[src/rtl/engine_read_write_index_generator_pkg.sv]
// Shared packet types and engine FSM definitions for the read/write index generator.
package PKG_MEMORY;

  typedef struct packed {
    logic [15:0] route;
    logic [15:0] opcode;
  } MemoryPacketMeta;

  typedef struct packed {
    logic [3:0][31:0] field;
  } MemoryPacketData;

  typedef struct packed {
    MemoryPacketMeta meta;
    MemoryPacketData data;
  } MemoryPacketPayload;

  typedef struct packed {
    logic               valid;
    MemoryPacketPayload payload;
  } MemoryPacket;

  typedef struct packed {
    logic [31:0] index_start;
    logic [31:0] index_end;
    logic [31:0] stride;
    logic [31:0] array_pointer;
    logic [31:0] array_size;
  } CSRIndexParam;

  typedef struct packed {
    MemoryPacketMeta meta;
    CSRIndexParam    param;
  } CSRIndexConfigurationPayload;

  typedef struct packed {
    logic                        valid;
    CSRIndexConfigurationPayload payload;
  } CSRIndexConfiguration;

endpackage

package PKG_ENGINE;

  typedef enum logic [2:0] {
    IDLE  = 3'd0,
    REQ   = 3'd1,
    WAIT  = 3'd2,
    SETUP = 3'd3,
    BUSY  = 3'd4,
    DONE  = 3'd5
  } engine_read_write_index_generator_state;

  // Cycles spent in WAIT before re-issuing the pop, in case it hit an empty FIFO.
  localparam int unsigned ENGINE_WAIT_TIMEOUT = 4;

endpackage

[src/rtl/engine_read_write_index_generator.sv]
// Pops one index configuration, then walks index_start..index_end by stride,
// emitting one memory request per index while downstream is ready.
module engine_read_write_index_generator
  import PKG_MEMORY::*;
  import PKG_ENGINE::*;
#(
  parameter int ID_CU       = 0,
  parameter int ID_BUNDLE   = 0,
  parameter int ID_LANE     = 0,
  parameter int ID_ENGINE   = 0,
  parameter int INDEX_WIDTH = 32
) (
  input  logic                 ap_clk,
  input  logic                 areset,
  input  CSRIndexConfiguration configure_engine_in,
  output logic                 configure_engine_rd_en,
  output MemoryPacket          request_out,
  input  logic                 request_out_ready,
  output logic                 busy_out,
  output logic                 done_out
);

  if (INDEX_WIDTH < 1 || INDEX_WIDTH > 32 ||
      ID_CU < 0 || ID_BUNDLE < 0 || ID_LANE < 0 || ID_ENGINE < 0) begin : g_param_check
    $error("engine_read_write_index_generator: unsupported parameter values");
  end

  engine_read_write_index_generator_state state_q;
  CSRIndexConfigurationPayload            cfg_q;
  MemoryPacket                            request_q;
  logic [INDEX_WIDTH-1:0]                 index_q;
  logic [INDEX_WIDTH-1:0]                 step_q;
  logic [2:0]                             wait_cnt_q;
  logic                                   rd_en_q;
  logic                                   done_q;

  logic [INDEX_WIDTH-1:0] start_d;
  logic [INDEX_WIDTH-1:0] end_d;
  logic [INDEX_WIDTH-1:0] stride_d;
  logic [INDEX_WIDTH:0]   index_next_d;
  logic                   last_d;

  assign start_d  = INDEX_WIDTH'(cfg_q.param.index_start);
  assign end_d    = INDEX_WIDTH'(cfg_q.param.index_end);
  assign stride_d = INDEX_WIDTH'(cfg_q.param.stride);

  // One extra bit so an index near the top of the range cannot wrap past end.
  assign index_next_d = {1'b0, index_q} + {1'b0, step_q};
  assign last_d       = index_next_d >= {1'b0, end_d};

  always_ff @(posedge ap_clk or posedge areset) begin
    if (areset) begin
      state_q    <= IDLE;
      cfg_q      <= '0;
      request_q  <= '0;
      index_q    <= '0;
      step_q     <= '0;
      wait_cnt_q <= '0;
      rd_en_q    <= 1'b0;
      done_q     <= 1'b0;
    end else begin
      rd_en_q         <= 1'b0;
      done_q          <= 1'b0;
      request_q.valid <= 1'b0;
      case (state_q)
        IDLE: state_q <= REQ;
        REQ: begin
          rd_en_q    <= 1'b1;
          wait_cnt_q <= '0;
          state_q    <= WAIT;
        end
        WAIT: begin
          if (configure_engine_in.valid) begin
            cfg_q   <= configure_engine_in.payload;
            state_q <= SETUP;
          end else if (wait_cnt_q == 3'(ENGINE_WAIT_TIMEOUT - 1)) begin
            state_q <= REQ;
          end else begin
            wait_cnt_q <= wait_cnt_q + 3'd1;
          end
        end
        SETUP: begin
          index_q <= start_d;
          step_q  <= (stride_d == '0) ? INDEX_WIDTH'(1) : stride_d;
          state_q <= (start_d >= end_d) ? DONE : BUSY;
        end
        BUSY: begin
          if (request_out_ready) begin
            request_q.valid                 <= 1'b1;
            request_q.payload.meta          <= cfg_q.meta;
            request_q.payload.data.field[0] <= 32'(index_q);
            request_q.payload.data.field[1] <= cfg_q.param.index_end;
            request_q.payload.data.field[2] <= cfg_q.param.array_pointer;
            request_q.payload.data.field[3] <= cfg_q.param.array_size;
            index_q                         <= index_next_d[INDEX_WIDTH-1:0];
            if (last_d) state_q <= DONE;
          end
        end
        DONE: begin
          done_q  <= 1'b1;
          state_q <= IDLE;
        end
        default: state_q <= IDLE;
      endcase
    end
  end

  assign configure_engine_rd_en = rd_en_q;
  assign request_out            = request_q;
  assign busy_out               = (state_q != IDLE);
  assign done_out               = done_q;

endmodule

[config.mk]
export PLATFORM = asap7
export DESIGN_NAME = engine_read_write_index_generator
export DESIGN_NICKNAME = d
export VERILOG_FILES = /design/src/rtl/engine_read_write_index_generator_pkg.sv /design/src/rtl/engine_read_write_index_generator.sv
export SDC_FILE = /design/constraint.sdc
export NUM_CORES = 1
export LEC_CHECK = 0
export BUFFER_PORTS_ARGS = -buffer_cell BUFx2_ASAP7_75t_R
export CELL_PAD_IN_SITES_DETAIL_PLACEMENT = 2
export CELL_PAD_IN_SITES_GLOBAL_PLACEMENT = 2
export CORE_MARGIN = 1
export CORE_UTILIZATION = 44
export CORNER = TC
export CTS_BUF_LIST = BUFx4_ASAP7_75t_R BUFx8_ASAP7_75t_R
export CTS_CLUSTER_DIAMETER = 30
export CTS_CLUSTER_SIZE = 10
export DETAILED_ROUTE_END_ITERATION = 10
export PLACE_DENSITY_LB_ADDON = 0.1
export SLEW_MARGIN = 30
export SYNTH_ARGS = -nofsm -noshare
export SYNTH_HDL_FRONTEND = slang
export SYNTH_SLANG_ARGS = --single-unit
export TNS_END_PERCENT = 10
[constraint.sdc]
# times in ps, capacitances in fF
create_clock -name ap_clk -period 3060 [get_ports ap_clk]
set_clock_uncertainty 20 [all_clocks]
set_input_delay 153 -clock ap_clk [delete_from_list [all_inputs] [get_ports ap_clk]]
set_output_delay 153 -clock ap_clk [all_outputs]
set_load 5 [all_outputs]
[asap7_excerpts/config.mk]
# Some lines of asap7/config.mk
# The design's config.mk overrides what is set with ?=.
export DONT_USE_CELLS          = *x1p*_ASAP7* *xp*_ASAP7*
export DONT_USE_CELLS          += SDF* ICG*
export IO_PLACER_H             ?= M4
export IO_PLACER_V             ?= M5
export MIN_ROUTING_LAYER       ?= M2
export MIN_CLK_ROUTING_LAYER   ?= M4
export MAX_ROUTING_LAYER       ?= M7
[asap7_excerpts/tech.lef]
# Some lines of asap7/lef/asap7_tech_1x_201209.lef
LAYER M1
  TYPE ROUTING ;
  DIRECTION VERTICAL ;
  PITCH 0.036 ;
  WIDTH 0.018 ;
END M1
LAYER M2
  TYPE ROUTING ;
  DIRECTION HORIZONTAL ;
  WIDTH 0.018 ;
  PITCH 0.045 0.036 ;
END M2
LAYER M3
  TYPE ROUTING ;
  DIRECTION VERTICAL ;
  PITCH 0.036 ;
  WIDTH 0.018 ;
END M3
LAYER M4
  TYPE ROUTING ;
  DIRECTION HORIZONTAL ;
  PITCH 0.048 ;
  WIDTH 0.024 ;
END M4
LAYER M5
  TYPE ROUTING ;
  DIRECTION VERTICAL ;
  PITCH 0.048 ;
  WIDTH 0.024 ;
END M5
LAYER M6
  TYPE ROUTING ;
  DIRECTION HORIZONTAL ;
  PITCH 0.064 ;
  WIDTH 0.032 ;
END M6
LAYER M7
  TYPE ROUTING ;
  DIRECTION VERTICAL ;
  PITCH 0.064 ;
  WIDTH 0.032 ;
  TYPE ROUTING ;
  DIRECTION VERTICAL ;
END M7
# Some lines of asap7/lef/asap7sc7p5t_28_R_1x_220121a.lef
SITE asap7sc7p5t
  CLASS CORE ;
  SIZE 0.054 BY 0.270 ;
END asap7sc7p5t
[asap7_excerpts/setRC.tcl]
# Some lines of asap7/setRC.tcl
# kohm/um and fF/um, for estimates until the routed wires are extracted.
set_layer_rc -layer M2 -resistance 4.62311E-02 -capacitance 1.84542E-01
set_layer_rc -layer M3 -resistance 3.63251E-02 -capacitance 1.53955E-01
set_layer_rc -layer M4 -resistance 2.03083E-02 -capacitance 1.89434E-01
set_layer_rc -layer M5 -resistance 1.93005E-02 -capacitance 1.71593E-01
set_layer_rc -layer M6 -resistance 1.18619E-02 -capacitance 1.76146E-01
set_layer_rc -layer M7 -resistance 1.25311E-02 -capacitance 1.47030E-01
set_wire_rc -signal -resistance 3.23151E-02 -capacitance 1.73323E-01
set_wire_rc -clock -resistance 5.13971E-02 -capacitance 1.44549E-01
[asap7_excerpts/cells.lib]
/* Parts of the Liberty data used for synthesis and timing (excerpt, values as in the source).
   Cells: for some kinds of gate, the type with the most instances after synthesis (run 1). Some
   cells of the worst setup path after synthesis (run 1) are included. Delay tables are given for
   some arcs of that path. Where several tables fit an arc's edges, the slowest sets its delay;
   tables that set no delay on this path are left out. The other tables are samples, cut to their
   first index points. All files have the units and conditions of the first. Everything else is left
   out. */
/* asap7/lib/NLDM/asap7sc7p5t_AO_RVT_TT_nldm_211120.lib.gz */
library (asap7sc7p5t_AO_RVT_TT_nldm_211120) {
  delay_model : table_lookup;
  capacitive_load_unit (1,ff);
  leakage_power_unit : "1pW";
  time_unit : "1ps";
  voltage_unit : "1V";
  input_threshold_pct_fall : 50;
  input_threshold_pct_rise : 50;
  nom_temperature : 25;
  nom_voltage : 0.7;
  output_threshold_pct_fall : 50;
  output_threshold_pct_rise : 50;
  slew_lower_threshold_pct_fall : 10;
  slew_lower_threshold_pct_rise : 10;
  slew_upper_threshold_pct_fall : 90;
  slew_upper_threshold_pct_rise : 90;
  operating_conditions (PVT_0P7V_25C) {
    process : 1;
    temperature : 25;
    voltage : 0.7;
  }
  lu_table_template (delay_template_7x7_x1) {
    variable_1 : input_net_transition;
    variable_2 : total_output_net_capacitance;
  }
  cell (AO211x2_ASAP7_75t_R) {
    area : 0.23328;
    pin (Y) {
      direction : output;
      function : "(A1 * A2) + (B) + (C)";
      timing () {
        related_pin : "A2";
        timing_sense : positive_unate;
        timing_type : combinational;
        cell_rise (delay_template_7x7_x1) {
          index_1 ("5, 10, 20, 40, 80, 160, 320");
          index_2 ("1.44, 2.88, 5.76, 11.52, 23.04, 46.08, 92.16");
          values ( \
            "26.6985, 30.6205, 37.248, 49.2675, 72.3846, 118.16, 209.43", \
            "27.8398, 31.7463, 38.4008, 50.4108, 73.5266, 119.314, 210.585", \
            "30.0779, 33.9826, 40.6225, 52.6427, 75.7663, 121.545, 212.82", \
            "34.617, 38.5314, 45.1641, 57.2034, 80.3396, 126.111, 217.39", \
            "41.835, 45.8505, 52.6106, 64.6588, 87.8968, 133.683, 224.96", \
            "53.1247, 57.342, 64.2616, 76.4908, 99.7244, 145.629, 237.002", \
            "69.2405, 73.7641, 80.9886, 93.3722, 116.649, 162.569, 254.14" \
          );
        }
      }
    }
    pin (A1) {
      direction : input;
      capacitance : 0.904652;
      rise_capacitance : 0.889725;
      fall_capacitance : 0.904652;
    }
    pin (A2) {
      direction : input;
      capacitance : 0.85239;
      rise_capacitance : 0.844793;
      fall_capacitance : 0.85239;
    }
    pin (B) {
      direction : input;
      capacitance : 0.820134;
      rise_capacitance : 0.806436;
      fall_capacitance : 0.820134;
    }
    pin (C) {
      direction : input;
      capacitance : 0.859869;
      rise_capacitance : 0.859869;
      fall_capacitance : 0.858046;
    }
  }
}
/* asap7/lib/NLDM/asap7sc7p5t_INVBUF_RVT_TT_nldm_220122.lib.gz */
library (asap7sc7p5t_INVBUF_RVT_TT_nldm_211120) {
  cell (BUFx2_ASAP7_75t_R) {
    area : 0.0729;
    leakage_power () {
      value : 136.426;
    }
    pin (Y) {
      direction : output;
      function : "A";
    }
    pin (A) {
      direction : input;
      capacitance : 0.534279;
      rise_capacitance : 0.534279;
      fall_capacitance : 0.53423;
    }
  }
  cell (INVx1_ASAP7_75t_R) {
    area : 0.04374;
    leakage_power () {
      value : 51.1588;
    }
    pin (Y) {
      direction : output;
      function : "!A";
    }
    pin (A) {
      direction : input;
      capacitance : 0.619928;
      rise_capacitance : 0.619928;
      fall_capacitance : 0.619647;
    }
  }
}
/* asap7/lib/NLDM/asap7sc7p5t_OA_RVT_TT_nldm_211120.lib.gz */
library (asap7sc7p5t_OA_RVT_TT_nldm_211120) {
  cell (OA21x2_ASAP7_75t_R) {
    area : 0.10206;
    leakage_power () {
      value : 177.822;
    }
    pin (Y) {
      direction : output;
      function : "(A1 * B) + (A2 * B)";
    }
    pin (A1) {
      direction : input;
      capacitance : 0.554684;
      rise_capacitance : 0.547145;
      fall_capacitance : 0.554684;
    }
    pin (A2) {
      direction : input;
      capacitance : 0.584891;
      rise_capacitance : 0.583924;
      fall_capacitance : 0.584891;
    }
    pin (B) {
      direction : input;
      capacitance : 0.572654;
      rise_capacitance : 0.572654;
      fall_capacitance : 0.565111;
    }
  }
}
/* asap7/lib/NLDM/asap7sc7p5t_SEQ_RVT_TT_nldm_220123.lib */
library (asap7sc7p5t_SEQ_RVT_TT_nldm_220123) {
  power_lut_template (passive_power_template_7x1) {
    variable_1 : input_transition_time;
  }
  cell (DFFASRHQNx1_ASAP7_75t_R) {
    area : 0.37908;
    leakage_power () {
      value : 288.555;
    }
    pin (QN) {
      direction : output;
      function : "IQN";
    }
    pin (CLK) {
      direction : input;
      capacitance : 0.462899;
      rise_capacitance : 0.462899;
      fall_capacitance : 0.461096;
      internal_power () {
        when : "(!D * !RESETN * !SETN * !QN)";
        rise_power (passive_power_template_7x1) {
          index_1 ("5, 10");
          values ( \
            "0.267014, 0.264108" \
          );
        }
      }
    }
    pin (D) {
      direction : input;
      capacitance : 0.561679;
      rise_capacitance : 0.561679;
      fall_capacitance : 0.558755;
    }
    pin (RESETN) {
      direction : input;
      capacitance : 0.73979;
      rise_capacitance : 0.73979;
      fall_capacitance : 0.737324;
    }
    pin (SETN) {
      direction : input;
      capacitance : 1.07945;
      rise_capacitance : 1.07724;
      fall_capacitance : 1.07945;
    }
    ff (IQN,IQNN) {
      clear : "!SETN";
      clocked_on : "CLK";
      next_state : "!D";
      preset : "!RESETN";
    }
  }
}
/* asap7/lib/NLDM/asap7sc7p5t_SIMPLE_RVT_TT_nldm_211120.lib.gz */
library (asap7sc7p5t_SIMPLE_RVT_TT_nldm_211120) {
  lu_table_template (delay_template_7x7_x1) {
    variable_1 : input_net_transition;
    variable_2 : total_output_net_capacitance;
  }
  cell (MAJx2_ASAP7_75t_R) {
    area : 0.13122;
    pin (Y) {
      direction : output;
      function : "(A * B) + (A * C) + (B * C)";
      timing () {
        related_pin : "C";
        timing_sense : positive_unate;
        timing_type : combinational;
        when : "(!A * B)";
        cell_fall (delay_template_7x7_x1) {
          index_1 ("5, 10, 20, 40, 80, 160, 320");
          index_2 ("1.44, 2.88, 5.76, 11.52, 23.04, 46.08, 92.16");
          values ( \
            "27.1026, 30.654, 36.5086, 46.7065, 65.8418, 103.434, 178.365", \
            "28.7274, 32.2831, 38.1369, 48.3379, 67.4714, 105.066, 179.999", \
            "31.6061, 35.1627, 41.0159, 51.2183, 70.3566, 107.958, 182.889", \
            "36.8218, 40.3671, 46.2383, 56.4334, 75.5673, 113.171, 188.101", \
            "44.6411, 48.3506, 54.463, 64.8294, 84.0649, 121.66, 196.604", \
            "55.4399, 59.5234, 65.8787, 76.5576, 95.9765, 133.694, 208.677", \
            "70.453, 75.0153, 81.9651, 93.1067, 112.764, 150.518, 225.639" \
          );
        }
      }
    }
    pin (A) {
      direction : input;
      capacitance : 0.597618;
      rise_capacitance : 0.597254;
      fall_capacitance : 0.597618;
    }
    pin (B) {
      direction : input;
      capacitance : 1.12771;
      rise_capacitance : 1.11877;
      fall_capacitance : 1.12771;
    }
    pin (C) {
      direction : input;
      capacitance : 0.95901;
      rise_capacitance : 0.95901;
      fall_capacitance : 0.958178;
    }
  }
  cell (NAND2x1_ASAP7_75t_R) {
    area : 0.08748;
    leakage_power () {
      value : 91.2355;
    }
    pin (Y) {
      direction : output;
      function : "(!A) + (!B)";
    }
    pin (A) {
      direction : input;
      capacitance : 0.990183;
      rise_capacitance : 0.990183;
      fall_capacitance : 0.953971;
    }
    pin (B) {
      direction : input;
      capacitance : 0.990331;
      rise_capacitance : 0.988843;
      fall_capacitance : 0.990331;
    }
  }
  cell (XNOR2x2_ASAP7_75t_R) {
    area : 0.16038;
    pin (Y) {
      direction : output;
      function : "(A * B) + (!A * !B)";
      timing () {
        related_pin : "A";
        timing_sense : negative_unate;
        timing_type : combinational;
        when : "!B";
        cell_rise (delay_template_7x7_x1) {
          index_1 ("5, 10, 20, 40, 80, 160, 320");
          index_2 ("1.44, 2.88, 5.76, 11.52, 23.04, 46.08, 92.16");
          values ( \
            "28.9337, 32.2517, 38.2546, 49.8189, 72.6851, 118.278, 209.394", \
            "30.276, 33.5852, 39.6059, 51.1662, 74.0161, 119.601, 210.722", \
            "32.8098, 36.1155, 42.1273, 53.6845, 76.5503, 122.143, 213.258", \
            "36.9053, 40.2208, 46.2383, 57.7968, 80.6537, 126.248, 217.367", \
            "42.6232, 45.9272, 51.9456, 63.5697, 86.4447, 132.03, 223.129", \
            "50.4936, 53.8069, 59.8415, 71.4536, 94.323, 139.968, 231.065", \
            "61.3151, 64.664, 70.7141, 82.2829, 105.116, 150.627, 241.484" \
          );
        }
      }
    }
    pin (A) {
      direction : input;
      capacitance : 0.972655;
      rise_capacitance : 0.968393;
      fall_capacitance : 0.972655;
    }
    pin (B) {
      direction : input;
      capacitance : 0.940348;
      rise_capacitance : 0.940348;
      fall_capacitance : 0.83577;
    }
  }
}
### Cells and area after synthesis (run 1), for the excerpt's cell types

Instances and area
* DFFASRHQNx1: number 425, total area 161.109 sq um
* NAND2x1: number 390, total area 34.117 sq um
* OA21x2: number 388, total area 39.599 sq um
* INVx1: number 258, total area 11.285 sq um
* BUFx2: number 117, total area 8.529 sq um
* XNOR2x2: number 55, total area 8.821 sq um
* MAJx2: number 33, total area 4.330 sq um
* AO211x2: number 7, total area 1.633 sq um
* types not in the excerpt (42): number 542, total area 60.551 sq um
* all cells: number 2215, total area 329.975 sq um

### Cell delays on the worst setup path before layout (run 1)

OpenSTA, ideal clock, no wires.

* path type: register to register
* clock arrival at the launching flip-flop: 0.0 ps

Arc by arc
* DFFASRHQNx1: pins CLK->QN, transitions rise->fall, input transition 0.0 ps, fanout 5, load 4.10 fF, arc delay 71.2 ps, arrival at the output 71.2 ps
* NOR2x1: pins B->Y, transitions fall->rise, input transition 45.9 ps, fanout 1, load 1.49 fF, arc delay 21.6 ps, arrival at the output 92.7 ps
* FAx1: pins CI->CON, transitions rise->fall, input transition 26.7 ps, fanout 2, load 1.92 fF, arc delay 28.2 ps, arrival at the output 121.0 ps
* MAJx2: pins C->Y, transitions fall->fall, input transition 38.9 ps, fanout 2, load 1.10 fF, arc delay 35.7 ps, arrival at the output 156.7 ps
* OA211x2: pins A2->Y, transitions fall->fall, input transition 12.1 ps, fanout 3, load 1.64 fF, arc delay 34.0 ps, arrival at the output 190.7 ps
* OR4x1: pins D->Y, transitions fall->fall, input transition 16.3 ps, fanout 4, load 2.63 fF, arc delay 48.4 ps, arrival at the output 239.1 ps
* AO21x1: pins A2->Y, transitions fall->fall, input transition 27.0 ps, fanout 4, load 2.61 fF, arc delay 32.4 ps, arrival at the output 271.5 ps
* AO21x1: pins A1->Y, transitions fall->fall, input transition 22.1 ps, fanout 4, load 2.82 fF, arc delay 33.1 ps, arrival at the output 304.6 ps
* OA211x2: pins A2->Y, transitions fall->fall, input transition 23.4 ps, fanout 2, load 1.81 fF, arc delay 37.9 ps, arrival at the output 342.5 ps
* XNOR2x2: pins A->Y, transitions fall->rise, input transition 16.9 ps, fanout 1, load 0.55 fF, arc delay 30.0 ps, arrival at the output 372.5 ps
* AND4x1: pins B->Y, transitions rise->rise, input transition 8.8 ps, fanout 2, load 1.10 fF, arc delay 31.0 ps, arrival at the output 403.5 ps
* AND4x1: pins A->Y, transitions rise->rise, input transition 18.0 ps, fanout 1, load 0.84 fF, arc delay 30.4 ps, arrival at the output 433.8 ps
* AO211x2: pins A2->Y, transitions rise->rise, input transition 15.8 ps, fanout 1, load 0.89 fF, arc delay 27.6 ps, arrival at the output 461.5 ps
* AO211x2: pins A1->Y, transitions rise->rise, input transition 11.0 ps, fanout 1, load 0.56 fF, arc delay 26.4 ps, arrival at the output 487.9 ps

* arrival: 487.9 ps
* data required time: 3021.0 ps
* setup slack: 2533.2 ps

==> flow_summary.yaml, run 1 <==
sta:
  fmax_mhz: 1630
  worst_pin_slew_ps: 295
  final_max_slew_viol_count: 0
  finalCritPeriodShare_pct: 20.0
  rsz0062_at_grt: "no"
  period_needed_ps: 612
  fin_setup_tns_ps: 0
  hold_violations: 0
  whs_ps: 45.9
  max-slew-margin-rel_pct: 7.92
  setup_viol_count_final: 0
critical_path:
  crit_path_end_kind: "flop"
  arrival_ps: 661
  crit_buf_inv: 5
  crit_start: "state_q[1]"
  slowest_stage: "BUFx10"
  path_cells: "INVx1 > AND3x1 > BUFx3 > NAND2x1 > BUFx10 > BUFx24 > BUFx10 > NAND2x1 > OA21x2"
  criticalPathCategory: "reg -> reg"
  cp_max_fo: 144
  slowest_delay_ps: 87
  crit_family: "buffers and inverters"
  cp_data_required_time_ps: 3109
  reg2reg_from: "state_q[1]"
  setup.worst_path.start_class: "flop"
detailed_routing:
  post-route-drc-count: 0
  dr.pass1.iters: 4
  drt-wirelength-per-cell_um: 2.56
  wl_um: 8200
  num_vias: 22700
  initialDrtViolationCount: 427
  ant_nets: 0
  viasPerCell: 7.11
clocking:
  tritoncts: "built"
  cts-root-buf: "BUFx8"
  post-cts-setup-buffers: 0
  htree_num_levels: 2
  cts_inserted_buffers: 48
  clkTransAtPathRegs_ps: 17
  clock_latency_ps: 90
  clock-sinks: 425
  cts_resized: 0
  hold_buffers: 0
  cts_buffer_depth: 3
global_route:
  grt_pass1_wl_um: 12400
  grtUsageTotal_pct: 11.1
  first_global_vias: 22500
  grt_max_degree: 145
  globalRouteOverflowTotal: 0
placement:
  gp_congestion: 0.568
  port_buffers: 359
  dp_hpwl_um: 6020
synth:
  yosys.area.top_type: "DFFASRHQNx1"
  synth-seq-cells: 425
  yosysSeqAreaShare_pct: 48.8
  synthArstFlopShare_pct: 100
  synthCells: 2215
  ys_types: 50
  yosys-top-cells-area: "DFFASRHQNx1 (49%), OA21x2 (12%), NAND2x1 (10%), INVx1 (3.4%), XNOR2x2 (2.7%)"
  synth_top_area_share_pct: 48.8
  synth_common_cells: "DFFASRHQNx1 (425), NAND2x1 (390), OA21x2 (388), INVx1 (258), BUFx2 (117)"
  synth.avg_cell_area_um2: 0.149
  yosys_warnings: 1
  synthFlopType: "DFFASRHQNx1"
  syn_area_um2: 330
  yosysMostFrequentCell: "DFFASRHQNx1"
power:
  powerDensity_nw_per_um2: 2830
  ir_worst_vdd_mv: 1.11
  p_leak_nw: 265
cells_and_area:
  syn2layout_area_growth_pct: 17.5
  fin_nets: 3141
  drive_above_1_share_pct: 38.3
  diodes: 0
floorplanning:
  die_x_um: 29.4
  fp.coreArea_um2: 745
  initial_core_util_pct: 44.3
  die-area_um2: 863
  ios: 360
  die_y_um: 29.4
  row_count: 101
hold_path:
  hold_path.class: "reg -> reg"
  worstHoldStart: "wait_cnt_q[2]"
flow_run:
  drv_cap: 0
run_status:
  status: "complete, no violations"
-- flip-flops by register name (all words and copies together), names as in the netlist --
register,count
end_d,32
request_out,161
step_q,32
stride_d,32
cfg_q,96
start_d,32
done_out,1
wait_cnt_q,3
index_q,32
configure_engine_rd_en,1
state_q,3
-- layout by cell type (no fill, tap or decap), types with 8 or more instances in the layout --
| cell | n |
|---|---|
| AND2x2 | 58 |
| AND3x1 | 24 |
| AND4x1 | 36 |
| AO21x1 | 85 |
| AO221x1 | 12 |
| AO22x1 | 10 |
| AOI211x1 | 8 |
| AOI21x1 | 44 |
| BUFx2 | 359 |
| BUFx3 | 8 |
| BUFx8 | 49 |
| DFFASRHQNx1 | 425 |
| INVx1 | 256 |
| MAJx2 | 33 |
| NAND2x1 | 390 |
| NOR2x1 | 19 |
| OA211x2 | 47 |
| OA21x2 | 388 |
| OAI21x1 | 15 |
| OAI22x1 | 9 |
| OR2x2 | 30 |
| OR3x1 | 19 |
| OR4x1 | 8 |
| TIEHIx1 | 425 |
| XNOR2x2 | 55 |
| XOR2x2 | 42 |
-- layout make-up --
class | instances | area, um^2
Fill cell | 4905 | 358
Tap cell | 253 | 7.38
Inverter | 258 | 11.4
Tie cell | 425 | 18.6
Clock inverter | 3 | 0.525
Multi-Input combinational cell | 1399 | 147
Sequential cell | 425 | 161
Clock buffer | 49 | 8.57
Timing Repair Buffer | 387 | 32.6
-- per-layer routing --
metal / global-route usage (%) / routed length (um) / vias to the layer above
M7: 0 / 0 / -
M6: 0 / 2 / 0
M5: 3.41 / 410 / 6
M4: 3.28 / 636 / 333
M3: 24.2 / 4280 / 1047
M2: 23.5 / 2870 / 13100
M1: - / - / 8283
-- worst min-delay path, cell delays in order (launching register included) --
cell and delay [ps]:
DFFASRHQNx1 54, INVx1 10, OA21x2 17
-- cells by family after synthesis --
kind of cell	count (synthesis)	synth area share, %
compound gates	651	21.5
xor+xnor	103	5.03
fa+ha+maj	35	1.42
buf+inv	390	6.48
flops	425	48.8
other cells	1	0.0133
simple gates	610	16.7
-- report_power, final --
part | total, W | internal, W | switching [W]
Sequential | 0.000365 | 0.000286 | 0.0000784
Combinational | 0.000621 | 0.000309 | 0.000311
Clock | 0.000111 | 0.0000548 | 0.0000558
Total | 0.00110 | 0.000650 | 0.000446
-- path summary, 6_finish.rpt --
path / cells past startpoint / endpoint / slack [ps]
worst max register to register: 9 / cfg_q[17] / 2448
worst min register to register: 2 / wait_cnt_q[2] / 46
max in group asynchronous: 5 / request_out[89] / 2713
min in group asynchronous: 2 / cfg_q[173] / 72
worst max-delay path: 9 / cfg_q[17] / 2448
worst min-delay path: 2 / wait_cnt_q[2] / 46
-- metrics by stage --
step                std cells  setup slack (ps)  utilization [%]  power, W  cell area [um^2]
global route             3199              2438             52.0   0.00113               388
floorplan                2639              1703                -  0.000889               349
finish                   3199              2448             52.0   0.00110               388
CTS                      3187              2457             51.4   0.00110               383
global placement         3133              2475             50.2  0.000973               374
detailed placement       3135              2455             50.2  0.000985               374
No activity file was read; power rests on OpenSTA's default activity.
==> inputs of run 2 (changes only) <==
--- a/config.mk
+++ b/config.mk
@@ -9,7 +9,7 @@
 export CELL_PAD_IN_SITES_DETAIL_PLACEMENT = 2
 export CELL_PAD_IN_SITES_GLOBAL_PLACEMENT = 2
 export CORE_MARGIN = 1
-export CORE_UTILIZATION = 44
+export CORE_UTILIZATION = 37
 export CORNER = TC
 export CTS_BUF_LIST = BUFx4_ASAP7_75t_R BUFx8_ASAP7_75t_R
 export CTS_CLUSTER_DIAMETER = 30
==> constraint.sdc (replaced) <==
# times in ps, capacitances in fF
create_clock -name ap_clk -period 560 [get_ports ap_clk]
set_clock_uncertainty 20 [all_clocks]
set_input_delay 28 -clock ap_clk [delete_from_list [all_inputs] [get_ports ap_clk]]
set_output_delay 28 -clock ap_clk [all_outputs]
set_load 5 [all_outputs]
==> run 2 against run 1 <==
Net effect:
- core utilization down 1.6 points
- setup slack worse by 2400 ps
- maximum frequency up 12%
- critical path depth up 4
- via count up 21%
- sequential cell count unchanged
- clock power rose to 5.5 times the previous value
- final cell count up 27%
- global-route usage up 0.40 points
- final area up 15%
- total power rose to 5.9 times the previous value
- sequential share of layout area down 5.5 points
==> flow_summary.yaml, run 2 (synthesis results as in run 1) <==
detailed_routing:
  ant_nets: 0
  wl_um: 11000
  viasPerCell: 6.79
  wl_m3_um: 6210
  wirelength_m2_um: 3680
  num_vias: 27500
  drt-wirelength-per-cell_um: 2.71
  post-route-drc-count: 0
  initialDrtViolationCount: 545
  dr.pass1.iters: 4
  routed-wl-m4_um: 734
critical_path:
  reg2reg_slack_ps: 14
  cp_max_fo: 4
  setup.worst_path.start_class: "flop"
  cp_data_required_time_ps: 610
  crit_start: "step_q[0]"
  arrival_ps: 596
  crit_path_end_kind: "flop"
  r2r-end: "state_q[0]"
  criticalPathCategory: "reg -> reg"
  reg2reg_from: "step_q[0]"
  worst-r2r-cell-count: 13
  cp-endpoint: "state_q[0]"
sta:
  worst_pin_slew_ps: 254
  fmax_mhz: 1830
  setup_viol_count_final: 0
  final_max_slew_viol_count: 0
  period_needed_ps: 546
  fin_setup_tns_ps: 0
  max-slew-margin-rel_pct: 20.6
  hold_violations: 0
  rsz0062_at_grt: "no"
  setup_slack_ps: 14.5
  finalCritPeriodShare_pct: 97.4
global_route:
  grtUsageTotal_pct: 11.5
  globalRouteOverflowTotal: 0
  first_global_vias: 26600
  grt_pass1_wl_um: 14900
  grt_max_degree: 103
floorplanning:
  fp.coreArea_um2: 885
  initial_core_util_pct: 37.3
  row_count: 110
  die_y_um: 31.9
  ios: 360
  die-area_um2: 1020
  die_x_um: 31.9
clocking:
  cts-root-buf: "BUFx8"
  cts_buffer_depth: 3
  clock-sinks: 425
  cts_inserted_buffers: 48
  tritoncts: "built"
  clock_latency_ps: 92
  clkTransAtPathRegs_ps: 16
  htree_num_levels: 2
cells_and_area:
  final_common_cell: "BUFx2"
  syn2layout_area_growth_pct: 35.4
  mostFrequentLayoutCells: "BUFx2 (1174), DFFASRHQNx1 (425), TIEHIx1 (425), NAND2x1 (390), OA21x2 (388)"
  diodes: 0
  drive_above_1_share_pct: 51.9
  seqCellArea_um2: 161
  multi_input_area_um2: 147
  fin_nets: 3971
  largest_register_ffs: 161
  fillers: 6080
power:
  ir_worst_vdd_mv: 4.20
  powerDensity_nw_per_um2: 14400
  p_leak_nw: 318
flow_run:
  drv_cap: 0
placement:
  port_buffers: 359
  dp_hpwl_um: 6250
  gp_congestion: 0.572
  dp_slack_ps: 11.1
hold_path:
  worstHoldStart: "configure_engine_in[9]"
  hold_path.class: "in -> reg"
run_status:
  status: "complete, no violations"
## run 2: cell count changes in the layout (fill, tap and decap cells not counted), moves of 2 or more
cell | before | now
BUFx2 | 359 | 1174
BUFx3 | 8 | 24
BUFx6f | 6 | 14
BUFx24 | 6 | 1
BUFx16f | 4 | 0
BUFx12f | 2 | 0
## run 2: repair_timing
item,4_1_cts,5_1_grt
setup buffers,0,1
endpoints found under the setup margin,0,1
hold buffers,648,168
endpoints found under the hold margin,296,163
## run 2: worst min path at each step
| stage | end | slack, ps | depth (start not counted) |
|---|---|---|---|
| finish | cfg_q[9] | 8 | 6 |
| global placement | cfg_q[33] | 35 | 2 |
| CTS | start_d[29] | -18 | 5 |
| floorplan | end_d[0] | 19 | 1 |
| detailed placement | cfg_q[180] | 35 | 2 |
| global route | cfg_q[189] | 0.4 | 6 |
## run 2: area by class of cell
| class | instances | area share (%) |
|---|---|---|
| clock buffer | 48 | 1.88 |
| clock inverter | 4 | 0.137 |
| timing repair buffer | 1217 | 20.4 |
| sequential | 425 | 36.1 |
| tap | 276 | 1.80 |
| multi-input combinational | 1399 | 33.0 |
| tie | 425 | 4.16 |
| inverter | 258 | 2.57 |
## run 2: metal layers
layer | vias up | GRT usage [%] | share of wire [%]
M3 | 1312 | 26.8 | 56
M6 | 0 | 0 | 0
M4 | 341 | 2.78 | 6.7
M2 | 15900 | 23.6 | 33
M5 | 0 | 2.53 | 3.4
M7 | - | 0 | 0
M1 | 9943 | - | -
## run 2: worst max-delay path: stages (launching register included)
cell,delay [ps]
DFFASRHQNx1,64
NOR2x1,22
FAx1,30
MAJx2,37
OA211x2,37
OR4x1,52
AO21x2,37
AO21x1,29
OA211x2,37
XNOR2x2,31
AND4x1,34
AND4x1,35
AO211x2,31
AO211x2,28
## run 2: per-stage QoR
step | util [%] | total power [W] | instance area (um^2) | cells | hold WS, ps
after floorplan | - | 0.00484 | 349 | 2639 | 18.7
after global routing | 50.5 | 0.00664 | 447 | 4052 | 0.382
after global placement | 42.6 | 0.00535 | 377 | 3180 | 35.2
final | 50.5 | 0.00642 | 447 | 4052 | 7.75
after CTS | 49.0 | 0.00630 | 434 | 3880 | -17.9
after detailed placement | 42.6 | 0.00541 | 377 | 3180 | 35.4
## run 2: report_power, final
group	switching (W)	internal [W]	total (W)
Combinational	0.00188	0.00193	0.00381
Clock	0.000320	0.000295	0.000615
Sequential	0.000432	0.00156	0.00200
